$ cat config.mk
export PLATFORM = asap7
export DESIGN_NAME = sb_xbar_nxm
export DESIGN_NICKNAME = d
export VERILOG_FILES = /design/src/rtl/sb_xbar_nxm.sv
export SDC_FILE = /design/constraint.sdc
export NUM_CORES = 1
export LEC_CHECK = 0
export BUFFER_PORTS_ARGS = -buffer_cell BUFx2_ASAP7_75t_R
export CAP_MARGIN = 20
export CELL_PAD_IN_SITES_DETAIL_PLACEMENT = 1
export CELL_PAD_IN_SITES_GLOBAL_PLACEMENT = 2
export CORE_AREA = 1 1 28 28.2
export CORNER = TC
export DETAILED_ROUTE_END_ITERATION = 8
export DIE_AREA = 0 0 29 29.2
export PLACE_DENSITY = 0.77
export SLEW_MARGIN = 20
export SYNTH_ARGS = -nofsm -noshare
export SYNTH_HDL_FRONTEND = slang
export SYNTH_SLANG_ARGS = --single-unit
$ cat constraint.sdc
# times in ps, capacitances in fF
create_clock -name clk -period 460 [get_ports clk]
set_clock_uncertainty 5 [all_clocks]
set_input_delay 46 -clock clk [delete_from_list [all_inputs] [get_ports clk]]
set_output_delay 46 -clock clk [all_outputs]
set_load 5 [all_outputs]
$ cat src/rtl/sb_xbar_nxm.sv
// Simple-bus NM-master x NS-slave crossbar. Read and write paths each run an
// independent round-robin engine with a single transaction in flight.

module sb_xbar_eng #(
  parameter int              NM      = 2,
  parameter int              NS      = 4,
  parameter int              SB      = 2,
  parameter int              PW      = 32,
  parameter int              RW      = 1,
  parameter logic [RW-1:0]   ERR_RSP = '1
) (
  input  logic             clk,
  input  logic             rst,
  input  logic [NM-1:0]    m_valid_i,
  output logic [NM-1:0]    m_ready_o,
  input  logic [NM*PW-1:0] m_pay_i,
  output logic [NM-1:0]    m_rvalid_o,
  input  logic [NM-1:0]    m_rready_i,
  output logic [NM*RW-1:0] m_rpay_o,
  output logic [NS-1:0]    s_valid_o,
  input  logic [NS-1:0]    s_ready_i,
  output logic [NS*PW-1:0] s_pay_o,
  input  logic [NS-1:0]    s_rvalid_i,
  output logic [NS-1:0]    s_rready_o,
  input  logic [NS*RW-1:0] s_rpay_i
);
  localparam int GW = (NM > 1) ? $clog2(NM) : 1;

  typedef enum logic [1:0] {IDLE, ADDR, RESP} state_e;

  state_e        state_q, state_d;
  logic [GW-1:0] ptr_q, ptr_d;
  logic [GW-1:0] gnt_q, gnt_d;
  logic [SB-1:0] sidx_q, sidx_d;
  logic          err_q, err_d;

  logic [GW-1:0] win;
  logic [SB-1:0] win_sidx;
  logic          win_found;
  logic          g_valid, g_rready;
  logic [PW-1:0] g_pay;
  logic          sl_ready, sl_rvalid;
  logic [RW-1:0] sl_rpay;
  logic          legal;
  logic          rsp_valid;
  logic [RW-1:0] rsp_pay;

  // Round-robin search from ptr; the address sits in the top bits of each payload.
  always_comb begin
    win       = '0;
    win_sidx  = '0;
    win_found = 1'b0;
    for (int k = 0; k < NM; k++) begin
      int j;
      j = int'(ptr_q) + k;
      if (j >= NM) j = j - NM;
      if (!win_found && m_valid_i[j]) begin
        win_found = 1'b1;
        win       = GW'(j);
        win_sidx  = m_pay_i[j*PW + PW-1 -: SB];
      end
    end
  end

  always_comb begin
    g_valid   = 1'b0;
    g_rready  = 1'b0;
    g_pay     = '0;
    for (int i = 0; i < NM; i++) begin
      if (gnt_q == GW'(i)) begin
        g_valid  = m_valid_i[i];
        g_rready = m_rready_i[i];
        g_pay    = m_pay_i[i*PW +: PW];
      end
    end
    sl_ready  = 1'b0;
    sl_rvalid = 1'b0;
    sl_rpay   = '0;
    for (int s = 0; s < NS; s++) begin
      if (sidx_q == SB'(s)) begin
        sl_ready  = s_ready_i[s];
        sl_rvalid = s_rvalid_i[s];
        sl_rpay   = s_rpay_i[s*RW +: RW];
      end
    end
  end

  assign legal = (32'(sidx_q) < 32'(NS));

  always_comb begin
    // NOTE: every output and next-state gets a default first, so no path through the case can infer a latch.
    state_d    = state_q;
    ptr_d      = ptr_q;
    gnt_d      = gnt_q;
    sidx_d     = sidx_q;
    err_d      = err_q;
    m_ready_o  = '0;
    m_rvalid_o = '0;
    m_rpay_o   = '0;
    s_valid_o  = '0;
    s_pay_o    = '0;
    s_rready_o = '0;
    rsp_valid  = err_q | sl_rvalid;
    rsp_pay    = err_q ? ERR_RSP : sl_rpay;

    unique case (state_q)
      IDLE: begin
        if (win_found) begin
          gnt_d   = win;
          sidx_d  = win_sidx;
          err_d   = 1'b0;
          state_d = ADDR;
        end
      end
      ADDR: begin
        for (int s = 0; s < NS; s++) begin
          if (legal && sidx_q == SB'(s)) begin
            s_valid_o[s]         = g_valid;
            s_pay_o[s*PW +: PW]  = g_pay;
          end
        end
        for (int i = 0; i < NM; i++) begin
          if (gnt_q == GW'(i)) m_ready_o[i] = legal ? sl_ready : 1'b1;
        end
        // An unmapped index is acknowledged locally for one cycle and answered with an error.
        if (!legal) begin
          err_d   = 1'b1;
          state_d = RESP;
        end else if (g_valid && sl_ready) begin
          state_d = RESP;
        end
      end
      RESP: begin
        for (int i = 0; i < NM; i++) begin
          if (gnt_q == GW'(i)) begin
            m_rvalid_o[i]          = rsp_valid;
            m_rpay_o[i*RW +: RW]   = rsp_pay;
          end
        end
        for (int s = 0; s < NS; s++) begin
          if (!err_q && sidx_q == SB'(s)) s_rready_o[s] = g_rready;
        end
        if (rsp_valid && g_rready) begin
          state_d = IDLE;
          ptr_d   = (gnt_q == GW'(NM-1)) ? '0 : gnt_q + GW'(1);
        end
      end
      default: state_d = IDLE;
    endcase
  end

  // NOTE: state registers use non-blocking assignments so every flop samples pre-edge values.
  always_ff @(posedge clk or posedge rst) begin
    if (rst) begin
      state_q <= IDLE;
      ptr_q   <= '0;
      gnt_q   <= '0;
      sidx_q  <= '0;
      err_q   <= 1'b0;
    end else begin
      state_q <= state_d;
      ptr_q   <= ptr_d;
      gnt_q   <= gnt_d;
      sidx_q  <= sidx_d;
      err_q   <= err_d;
    end
  end

endmodule

module sb_xbar_nxm #(
  parameter int NM = 2,
  parameter int NS = 4,
  parameter int AW = 32,
  parameter int DW = 32,
  parameter int SB = 2,
  localparam int SW = DW / 8
) (
  input  logic             clk,
  input  logic             rst,
  input  logic [NM-1:0]    sb_arvalid_m,
  output logic [NM-1:0]    sb_arready_m,
  input  logic [NM*AW-1:0] sb_araddr_m,
  output logic [NM-1:0]    sb_rvalid_m,
  input  logic [NM-1:0]    sb_rready_m,
  output logic [NM*DW-1:0] sb_rdata_m,
  output logic [NM-1:0]    sb_rresp_m,
  input  logic [NM-1:0]    sb_wvalid_m,
  output logic [NM-1:0]    sb_wready_m,
  input  logic [NM*AW-1:0] sb_waddr_m,
  input  logic [NM*DW-1:0] sb_wdata_m,
  input  logic [NM*SW-1:0] sb_wstrb_m,
  output logic [NM-1:0]    sb_bvalid_m,
  input  logic [NM-1:0]    sb_bready_m,
  output logic [NM-1:0]    sb_bresp_m,
  output logic [NS-1:0]    sb_arvalid_s,
  input  logic [NS-1:0]    sb_arready_s,
  output logic [NS*AW-1:0] sb_araddr_s,
  input  logic [NS-1:0]    sb_rvalid_s,
  output logic [NS-1:0]    sb_rready_s,
  input  logic [NS*DW-1:0] sb_rdata_s,
  output logic [NS-1:0]    sb_wvalid_s,
  input  logic [NS-1:0]    sb_wready_s,
  output logic [NS*AW-1:0] sb_waddr_s,
  output logic [NS*DW-1:0] sb_wdata_s,
  output logic [NS*SW-1:0] sb_wstrb_s,
  input  logic [NS-1:0]    sb_bvalid_s,
  output logic [NS-1:0]    sb_bready_s,
  input  logic [NS-1:0]    sb_bresp_s
);
  localparam int WPW = AW + DW + SW;
  localparam int RRW = DW + 1;

  logic [NM*WPW-1:0] w_mpay;
  logic [NS*WPW-1:0] w_spay;
  logic [NS*RRW-1:0] r_srsp;
  logic [NM*RRW-1:0] r_mrsp;

  // Read responses carry {rresp, rdata}; slaves never signal a read error themselves.
  for (genvar s = 0; s < NS; s++) begin : g_slv
    assign r_srsp[s*RRW +: RRW] = {1'b0, sb_rdata_s[s*DW +: DW]};
    assign {sb_waddr_s[s*AW +: AW], sb_wdata_s[s*DW +: DW], sb_wstrb_s[s*SW +: SW]} =
      w_spay[s*WPW +: WPW];
  end

  for (genvar i = 0; i < NM; i++) begin : g_mst
    assign w_mpay[i*WPW +: WPW] =
      {sb_waddr_m[i*AW +: AW], sb_wdata_m[i*DW +: DW], sb_wstrb_m[i*SW +: SW]};
    assign {sb_rresp_m[i], sb_rdata_m[i*DW +: DW]} = r_mrsp[i*RRW +: RRW];
  end

  sb_xbar_eng #(
    .NM(NM), .NS(NS), .SB(SB), .PW(AW), .RW(RRW),
    .ERR_RSP({1'b1, {DW{1'b0}}})
  ) u_rd (
    .clk       (clk),
    .rst       (rst),
    .m_valid_i (sb_arvalid_m),
    .m_ready_o (sb_arready_m),
    .m_pay_i   (sb_araddr_m),
    .m_rvalid_o(sb_rvalid_m),
    .m_rready_i(sb_rready_m),
    .m_rpay_o  (r_mrsp),
    .s_valid_o (sb_arvalid_s),
    .s_ready_i (sb_arready_s),
    .s_pay_o   (sb_araddr_s),
    .s_rvalid_i(sb_rvalid_s),
    .s_rready_o(sb_rready_s),
    .s_rpay_i  (r_srsp)
  );

  sb_xbar_eng #(
    .NM(NM), .NS(NS), .SB(SB), .PW(WPW), .RW(1),
    .ERR_RSP(1'b1)
  ) u_wr (
    .clk       (clk),
    .rst       (rst),
    .m_valid_i (sb_wvalid_m),
    .m_ready_o (sb_wready_m),
    .m_pay_i   (w_mpay),
    .m_rvalid_o(sb_bvalid_m),
    .m_rready_i(sb_bready_m),
    .m_rpay_o  (sb_bresp_m),
    .s_valid_o (sb_wvalid_s),
    .s_ready_i (sb_wready_s),
    .s_pay_o   (w_spay),
    .s_rvalid_i(sb_bvalid_s),
    .s_rready_o(sb_bready_s),
    .s_rpay_i  (sb_bresp_s)
  );

endmodule

[Yosys cells after proc, flatten, opt, wreduce, memory -nomap -nowiden]
Cells that the tools add are included.
W data, S select, Z words.
Operators by class
  equal/unequal tests: 16
  add/sub/neg operators: 16
  order comparisons: 8
  muxes and demuxes: 116
  shifts and indexed selects: 4
  reductions and logical operators: 18
  multiply operators: 2
Operator list (number)
  $mux W32: 15
  $mux W68: 5
  $shiftx A137 B32 Y2: 2
  $mux W272: 1
  $shiftx A65 B32 Y2: 2
  $lt A32 B3 Y1 const B: 4
  $mux W128: 1
  $sub A32 B2 Y32 const B: 4
  $mux W1: 72
  $mux W66: 1
  $add A32 B7 Y32 const B: 2
  $add A32 B8 Y32 const B: 2
  $ge A32 B3 Y1 const B: 2
  $mul A32 B6 Y30 const B: 2
  $sub A32 B3 Y32 const B: 2
  $mux W2: 15
  $mux W4: 4
  $eq A2 B2 Y1 const B: 6
  $ne A2 B1 Y1 const B: 6
  $pmux W2 S3: 2
  $eq A2 B1 Y1 const B: 4
  $logic_not A2 Y1: 4
  $reduce_and A2 Y1: 4
  $logic_and A1 B1 Y1: 6
  6 further kinds: 12
Word-level totals
  word-level logic and storage cells: 188
  output and inout port bits: 492
  bits in registers: 12
  input port bits: 358

[Longest topological paths before layout]
Gate-level depths: netlist (run 1).
  depth in word-level cells: 11
  mapped depth: 6
  gate-level depth less buffers: 4

[Cells and area by module]
A second synthesis (run 1) with hierarchy kept.
Second synthesis, totals
  cell total of the unflattened synthesis: 1132
  area total of the unflattened synthesis: 105.574 um2
Modules (own cells, without submodules)
  sb_xbar_eng at u_rd: cells each 584, sequential area each 2.274 um2, instances 1, area each 54.806 um2
  sb_xbar_eng at u_wr: cells each 547, sequential area each 2.274 um2, instances 1, area each 50.724 um2
  sb_xbar_nxm: cells each 1, sequential area each 0.000 um2, instances 1, area each 0.044 um2

[Worst setup path before layout (run 1)]
OpenSTA, ideal clock, no wires.
  path type: register to output
  start: register u_wr.state_q[0]
  end: output port sb_waddr_s[54]
  required time: 409.0 ps
  path buffers: 2
  slack: 176.9 ps
  stages on the path, launching flop included: 7
  arrival: 232.1 ps
  cell sequence: DFFASRHQNx1 INVx3 AND2x2 AND3x2 BUFx4f BUFx4f AND2x2
Between the ends
  longest elaborated chain between the ends: 2
RTL lines
  start: declaration: line 31  | state_e state_q, state_d;
  start signal: assignment: line 161  | state_q <= state_d;
  $eq A2 B1 Y1: line 106  | unique case (state_q)
  $mux W272: line 106
  end: declaration: line 204  | output logic [NS*AW-1:0] sb_waddr_s,
No other way between the ends.

[Worst setup path in the final report (run 1)]
  start: register u_wr.sidx_q[0]
  end: output port sb_wdata_s[51]
Between the ends
  longest elaborated chain between the ends: 3
RTL lines
  start: declaration: line 34  | logic [SB-1:0] sidx_q, sidx_d;
  start signal: assignment: line 164  | sidx_q <= sidx_d;
  $eq A2 B1 Y1: line 117  | if (legal && sidx_q == SB'(s)) begin
  $mux W68: line 117
  $mux W272: line 106
  end: declaration: line 205  | output logic [NS*DW-1:0] sb_wdata_s,
No other way between the ends.

==> flow_results.xml, run 1 <==
<?xml version="1.0" encoding="UTF-8"?>
<metrics>
  <group name="power_and_ir_drop">
    <metric name="power.net_switching" unit="µW">1430</metric>
    <metric name="seqPwrFrac" unit="">0.031</metric>
    <metric name="p_leak" unit="µW">0.177</metric>
    <metric name="post-layout-total-power" unit="µW">2350</metric>
    <metric name="clockPowerShare" unit="">0.018</metric>
    <metric name="power_per_cell_area" unit="nW/µm²">14100</metric>
    <metric name="ir_worst_vdd" unit="mV">3.44</metric>
    <metric name="sw_frac_of_total" unit="">0.609</metric>
    <metric name="share_comb_of_total_power" unit="">0.951</metric>
    <metric name="internal-power" unit="µW">918</metric>
  </group>
  <group name="sta">
    <metric name="final-hold-violation-count" unit="">0</metric>
    <metric name="final.period_utilization" unit="">0.964</metric>
    <metric name="worst_slack" unit="ps">16.7</metric>
    <metric name="rsz0062_at_grt" unit="">false</metric>
    <metric name="final_worst_hold_slack" unit="ps">28.3</metric>
    <metric name="slew_headroom" unit="">0.255</metric>
    <metric name="timing.setup.tns" unit="ps">0</metric>
    <metric name="setup_violations" unit="">0</metric>
    <metric name="report.final.slew_viol_count" unit="">0</metric>
    <metric name="worst-slew-pin-transition" unit="ps">238</metric>
    <metric name="max_freq" unit="MHz">2260</metric>
    <metric name="layout_min_cycle_time" unit="ps">443</metric>
  </group>
  <group name="worst_setup_path">
    <metric name="reg2reg_from" unit="">u_rd.sidx_q[0]$_DFFE_PP0P_</metric>
    <metric name="critical_path.endpoint_type" unit="">output port</metric>
    <metric name="cp_max_fo" unit="">69</metric>
    <metric name="worst_r2r_path_depth" unit="">6</metric>
    <metric name="cp_data_arrival_time" unit="ps">392</metric>
    <metric name="worstPathRequired" unit="ps">409</metric>
    <metric name="internal_reg_to_reg_setup_slack" unit="ps">132</metric>
    <metric name="timing.critical_path.from_type" unit="">flop</metric>
    <metric name="path_class" unit="">flop to output port</metric>
    <metric name="worst_r2r_endpoint" unit="">u_rd.ptr_q$_DFFE_PP0P_</metric>
  </group>
  <group name="routing">
    <metric name="final_antenna_net_count" unit="">0</metric>
    <metric name="drt-wirelength-per-cell" unit="µm">3.06</metric>
    <metric name="detail_routed_via_count_per_cell" unit="">6.47</metric>
    <metric name="drcViolationCount" unit="">0</metric>
    <metric name="wl_m2" unit="µm">2060</metric>
    <metric name="amount_of_wire_on_m4_after_detailed_routing" unit="µm">968</metric>
    <metric name="routed-wl-m3" unit="µm">2900</metric>
    <metric name="first_pass_iteration_count_of_the_detailed_router" unit="">4</metric>
    <metric name="drt-initial-drc-count" unit="">230</metric>
    <metric name="vias" unit="">13917</metric>
    <metric name="routed_wl" unit="µm">6590</metric>
  </group>
  <group name="placement">
    <metric name="globalplace.congestion" unit="">0.603</metric>
    <metric name="dp_slack" unit="ps">94.4</metric>
    <metric name="dp.final_hpwl" unit="µm">5710</metric>
    <metric name="place.port_buffers" unit="">847</metric>
  </group>
  <group name="floorplan">
    <metric name="total_core_area" unit="µm²">728</metric>
    <metric name="number_of_top_level_pins" unit="">850</metric>
    <metric name="design.die.area" unit="µm²">847</metric>
    <metric name="std_cell_rows" unit="">100</metric>
    <metric name="dieWidth" unit="µm">29</metric>
    <metric name="dieHeight" unit="µm">29.2</metric>
    <metric name="floorplan.initialDensity" unit="">0.140</metric>
  </group>
  <group name="outcome">
    <metric name="run_status" unit="">finished clean</metric>
  </group>
  <group name="finish">
    <metric name="drive_gt1_frac" unit="">0.699</metric>
    <metric name="area_delta_synth_final" unit="%">63.0</metric>
    <metric name="antenna_diodes" unit="">0</metric>
    <metric name="layout.cells.most_common" unit="">BUFx2</metric>
    <metric name="design.final.nets" unit="">2260</metric>
    <metric name="final_cell_mix" unit="">847 x BUFx2, 355 x AND2x2, 191 x AND3x1</metric>
  </group>
  <group name="global_route">
    <metric name="maximum_number_of_pins_on_one_net_before_global_route_repair" unit="">75</metric>
    <metric name="globalRouteOverflowTotal" unit="">0</metric>
    <metric name="grt_use_total" unit="">0.0879</metric>
    <metric name="grt_first_pass_wirelength" unit="µm">9130</metric>
    <metric name="number_of_global_route_vias_before_repair" unit="">13774</metric>
  </group>
  <group name="flow_run">
    <metric name="max_cap_viol_count" unit="">0</metric>
  </group>
  <group name="synthesis">
    <metric name="synth_largest_type_area_fraction" unit="">0.305</metric>
    <metric name="post_synth_main_area_contributors" unit="">AND2x2 30%, AND3x1 16%, AO21x1 12%</metric>
    <metric name="library_cells_used_by_synthesis" unit="">29</metric>
    <metric name="ys_seq_area_frac" unit="">0.0446</metric>
    <metric name="total_of_flip_flops_plus_latches_after_synthesis" unit="">12</metric>
    <metric name="netlist_instances" unit="">1127</metric>
    <metric name="yosysWarningCount" unit="">1</metric>
    <metric name="syn_avg_cell_area" unit="µm²">0.0905</metric>
    <metric name="syn-cell-area" unit="µm²">102</metric>
    <metric name="synthDominantAreaCellType" unit="">AND2x2</metric>
  </group>
  <group name="clocking">
    <metric name="cts_buffer_depth" unit="">2</metric>
    <metric name="cts_hold_buffers" unit="">0</metric>
    <metric name="cts-root-buf" unit="">BUFx8</metric>
    <metric name="cts_made_buffers" unit="">3</metric>
    <metric name="worstSkewPairLatency" unit="ps">44</metric>
    <metric name="tritoncts" unit="">done</metric>
    <metric name="clock_sinks" unit="">12</metric>
    <metric name="clk_pin_slew_worst_paths" unit="ps">15</metric>
    <metric name="cts.repair_timing.setup_buffer_count" unit="">0</metric>
    <metric name="post_cts.resized_instances" unit="">0</metric>
    <metric name="h-tree-depth" unit="">1</metric>
  </group>
  <group name="worst_hold_path">
    <metric name="holdCritPathClass" unit="">input port to async pin</metric>
  </group>
</metrics>
[worst max-delay path, cell delays in order (launching register included)]
cell and delay, ps:
DFFASRHQNx1 96, INVx2 49, AND3x2 39, BUFx6f 28
AND2x2 45, BUFx2 29
[worst max path at each step]
stage,startpoint,endpoint,cells after the start
floorplan,u_wr.state_q[0]$_DFFE_PP0P_,sb_waddr_s[54],6
global placement,u_wr.sidx_q[0]$_DFFE_PP0P_,sb_wdata_s[52],5
detailed placement,u_wr.sidx_q[0]$_DFFE_PP0P_,sb_wdata_s[47],5
CTS,u_wr.sidx_q[0]$_DFFE_PP0P_,sb_wdata_s[47],5
global route,u_wr.sidx_q[0]$_DFFE_PP0P_,sb_wdata_s[51],5
finish,u_wr.sidx_q[0]$_DFFE_PP0P_,sb_wdata_s[51],5
[cells by family after synthesis]
kind of cell,synth area share
simple gates,0.602
flops,0.0446
compound gates,0.236
other cells,0.000858
buf+inv,0.116
[power groups by stage]
stage | logic (µW) | registers, µW | clock network [µW]
CTS | 2250 | 72.4 | 45.0
finish | 2240 | 72.2 | 43.1
detailed placement | 2250 | 73.0 | 0
global route | 2330 | 73.7 | 46.2
floorplan | 1740 | 65.0 | 0
global placement | 2240 | 72.7 | 0
[final cells by class]
class,instances,area [µm²]
clock buffers,4,0.700
fillers,4326,561
inverters,54,2.49
multi-input cells,939,85.5
flip-flops and latches,12,4.55
well taps,251,7.32
tie cells,14,0.612
repair buffers,878,65.0
[sequential cells by signal (all words and copies together) (netlist names)]
name	cells
u_rd.ptr_q	1
u_rd.state_q	2
u_rd.gnt_q	1
u_wr.state_q	2
u_wr.sidx_q	2
u_rd.sidx_q	2
u_wr.ptr_q	1
u_wr.gnt_q	1
[synth_stat cells (all sizes together)]
cell / count
AND2: 355
AND3: 194
AO21: 139
AO211: 1
AO221: 4
AO32: 4
AOI21: 8
AOI22: 1
BUF: 120
DFFASRHQN: 12
INV: 54
NAND2: 40
NOR2: 71
NOR3: 1
OA21: 8
OA211: 41
OAI21: 34
OR2: 32
OR3: 4
OR5: 2
TIEHI: 1
TIELO: 1
[per-layer routing]
layer,GRT usage,vias up,share of wire
M1,-,5242,-
M2,0.157,7021,0.31
M3,0.172,1190,0.44
M4,0.0528,460,0.15
M5,0.0506,4,0.10
M6,0,0,0
M7,0,-,0
[per-stage QoR]
step                       util  area, µm²  cells
after floorplan               -        102   1139
after global placement    0.228        166   2148
after detailed placement  0.228        166   2148
after CTS                 0.228        166   2152
after global routing      0.228        166   2152
final                     0.228        166   2152
(Power assumes the default switching activity.)
==> inputs of run 2 (changes only) <==
--- a/config.mk
+++ b/config.mk
@@ -5,7 +5,7 @@
 export SDC_FILE = /design/constraint.sdc
 export NUM_CORES = 1
 export LEC_CHECK = 0
-export BUFFER_PORTS_ARGS = -buffer_cell BUFx2_ASAP7_75t_R
+export BUFFER_PORTS_ARGS = -buffer_cell BUFx4_ASAP7_75t_R
 export CAP_MARGIN = 20
 export CELL_PAD_IN_SITES_DETAIL_PLACEMENT = 1
 export CELL_PAD_IN_SITES_GLOBAL_PLACEMENT = 2
==> flow_results.xml, run 2 (same netlist as run 1, synthesis figures left out) <==
<?xml version="1.0" encoding="UTF-8"?>
<metrics>
  <group name="global_route">
    <metric name="grt_first_pass_wirelength" unit="µm">9230</metric>
    <metric name="maximum_number_of_pins_on_one_net_before_global_route_repair" unit="">75</metric>
    <metric name="grt_use_total" unit="">0.0899</metric>
    <metric name="number_of_global_route_vias_before_repair" unit="">13641</metric>
    <metric name="globalRouteOverflowTotal" unit="">0</metric>
  </group>
  <group name="routing">
    <metric name="route.top_layer_used" unit="">M6</metric>
    <metric name="vias" unit="">13979</metric>
    <metric name="detail_routed_via_count_per_cell" unit="">6.50</metric>
    <metric name="routed_wl" unit="µm">6730</metric>
    <metric name="routed-wl-m3" unit="µm">2960</metric>
    <metric name="drt-wirelength-per-cell" unit="µm">3.13</metric>
    <metric name="first_pass_iteration_count_of_the_detailed_router" unit="">4</metric>
    <metric name="drcViolationCount" unit="">0</metric>
    <metric name="drt-initial-drc-count" unit="">168</metric>
    <metric name="final_antenna_net_count" unit="">0</metric>
    <metric name="wl_m2" unit="µm">2010</metric>
    <metric name="amount_of_wire_on_m4_after_detailed_routing" unit="µm">1100</metric>
  </group>
  <group name="worst_setup_path">
    <metric name="max_stage_delay" unit="ps">100</metric>
    <metric name="worst_r2r_endpoint" unit="">u_rd.ptr_q$_DFFE_PP0P_</metric>
    <metric name="internal_reg_to_reg_setup_slack" unit="ps">147</metric>
    <metric name="critical_path.endpoint_type" unit="">output port</metric>
    <metric name="worst_r2r_path_depth" unit="">6</metric>
    <metric name="worstSetupEndpoint" unit="">sb_wdata_s[46]</metric>
    <metric name="cp_max_fo" unit="">69</metric>
    <metric name="timing.critical_path.from_type" unit="">flop</metric>
    <metric name="reg2reg_from" unit="">u_rd.sidx_q[0]$_DFFE_PP0P_</metric>
    <metric name="crit_slowest_cell" unit="">DFFASRHQNx1</metric>
    <metric name="path_class" unit="">flop to output port</metric>
    <metric name="crit_family" unit="">flip-flops</metric>
    <metric name="path_buf_inv" unit="">3</metric>
    <metric name="cp.depth" unit="">5</metric>
    <metric name="critPathLaunch" unit="">u_wr.sidx_q[0]$_DFFE_PP0P_</metric>
    <metric name="cp_data_arrival_time" unit="ps">395</metric>
    <metric name="worstPathCellList" unit="">INVx2, AND3x2, BUFx6f, AND2x2, BUFx4</metric>
    <metric name="worstPathRequired" unit="ps">409</metric>
  </group>
  <group name="finish">
    <metric name="drive_gt1_frac" unit="">0.698</metric>
    <metric name="layout.cells.most_common" unit="">BUFx4</metric>
    <metric name="fillerInstances" unit="">4218</metric>
    <metric name="final_cell_mix" unit="">847 x BUFx4, 355 x AND2x2, 191 x AND3x1</metric>
    <metric name="antenna_diodes" unit="">0</metric>
    <metric name="area_delta_synth_final" unit="%">87.0</metric>
    <metric name="design.final.nets" unit="">2260</metric>
    <metric name="multi_input_comb_area" unit="µm²">85.5</metric>
    <metric name="register_area" unit="µm²">4.55</metric>
  </group>
  <group name="floorplan">
    <metric name="dieWidth" unit="µm">29</metric>
    <metric name="dieHeight" unit="µm">29.2</metric>
    <metric name="number_of_top_level_pins" unit="">850</metric>
    <metric name="std_cell_rows" unit="">100</metric>
    <metric name="design.die.area" unit="µm²">847</metric>
    <metric name="total_core_area" unit="µm²">728</metric>
    <metric name="floorplan.initialDensity" unit="">0.140</metric>
  </group>
  <group name="clocking">
    <metric name="cts_made_buffers" unit="">3</metric>
    <metric name="cts_buffer_depth" unit="">2</metric>
    <metric name="cts_hold_buffers" unit="">0</metric>
    <metric name="cts.repair_timing.setup_buffer_count" unit="">0</metric>
    <metric name="worstSkewPairLatency" unit="ps">44</metric>
    <metric name="tritoncts" unit="">done</metric>
    <metric name="clock_sinks" unit="">12</metric>
    <metric name="post_cts.resized_instances" unit="">0</metric>
    <metric name="cts-root-buf" unit="">BUFx8</metric>
    <metric name="h-tree-depth" unit="">1</metric>
    <metric name="clk_pin_slew_worst_paths" unit="ps">14</metric>
  </group>
  <group name="sta">
    <metric name="final_worst_hold_slack" unit="ps">34.9</metric>
    <metric name="final-hold-violation-count" unit="">0</metric>
    <metric name="max_freq" unit="MHz">2240</metric>
    <metric name="report.final.slew_viol_count" unit="">0</metric>
    <metric name="worst-slew-pin-transition" unit="ps">244</metric>
    <metric name="timing.setup.tns" unit="ps">0</metric>
    <metric name="setup_violations" unit="">0</metric>
    <metric name="final.period_utilization" unit="">0.969</metric>
    <metric name="rsz0062_at_grt" unit="">false</metric>
    <metric name="layout_min_cycle_time" unit="ps">446</metric>
    <metric name="slew_headroom" unit="">0.237</metric>
  </group>
  <group name="power_and_ir_drop">
    <metric name="ir_worst_vdd" unit="mV">3.20</metric>
    <metric name="power_per_cell_area" unit="nW/µm²">13300</metric>
    <metric name="p_leak" unit="µW">0.239</metric>
  </group>
  <group name="placement">
    <metric name="place.port_buffers" unit="">847</metric>
    <metric name="dp.final_hpwl" unit="µm">5830</metric>
    <metric name="globalplace.congestion" unit="">0.600</metric>
  </group>
  <group name="outcome">
    <metric name="run_status" unit="">finished clean</metric>
  </group>
  <group name="worst_hold_path">
    <metric name="holdCritPathClass" unit="">input port to async pin</metric>
  </group>
  <group name="flow_run">
    <metric name="max_cap_viol_count" unit="">0</metric>
  </group>
</metrics>
[run 2: stage by stage]
step                      instances  area, µm²  worst slack (ps)  power [µW]   util
final                          2151        191              14.1        2530  0.262
after global routing           2151        191              5.08        2640  0.262
after CTS                      2151        191              35.9        2560  0.262
after detailed placement       2148        190              87.7        2520  0.261
after global placement         2148        190               103        2510  0.261
after floorplan                1139        102               177        1810      -
[run 2: final cells by class]
| cell class | instances | share of cell area |
|---|---|---|
| clock buffer | 3 | 0.00275 |
| inverter | 54 | 0.0131 |
| multi-input combinational | 939 | 0.448 |
| sequential | 12 | 0.0239 |
| tap | 251 | 0.0384 |
| tie | 14 | 0.00321 |
| timing repair buffer | 878 | 0.470 |
[run 2: worst min path at each step]
stage                      startpoint                          end  slack [ps]
6_report                          rst  u_wr.state_q[0]$_DFFE_PP0P_          35
5_1_grt                sb_wvalid_m[0]       u_wr.gnt_q$_DFFE_PP0P_          39
4_1_cts                sb_wvalid_m[0]       u_wr.gnt_q$_DFFE_PP0P_          38
3_5_place_dp   u_wr.ptr_q$_DFFE_PP0P_       u_wr.ptr_q$_DFFE_PP0P_          59
3_3_place_gp   u_wr.ptr_q$_DFFE_PP0P_       u_wr.ptr_q$_DFFE_PP0P_          59
2_1_floorplan                     rst       u_rd.gnt_q$_DFFE_PP0P_          45
[run 2: metal layers]
metal  track usage  vias to the layer above
M1               -                     5241
M2           0.156                     6974
M3           0.174                     1239
M4          0.0645                      517
M5          0.0494                        8
M6               0                        0
M7               0                        -
[run 2: power breakdown]
group / switching, µW / internal (µW) / leakage (µW)
Combinational: 1400 / 1030 / 0.236
Clock: 12.7 / 22.1 / 0.000716
Sequential: 20.7 / 52.0 / 0.00212
[run 2: worst register-to-register path: cells and delay by family (launching register included)]
kind	cells	stage delay, ps
buf+inv	2	83
flops	1	68
compound gates	2	73
simple gates	2	79
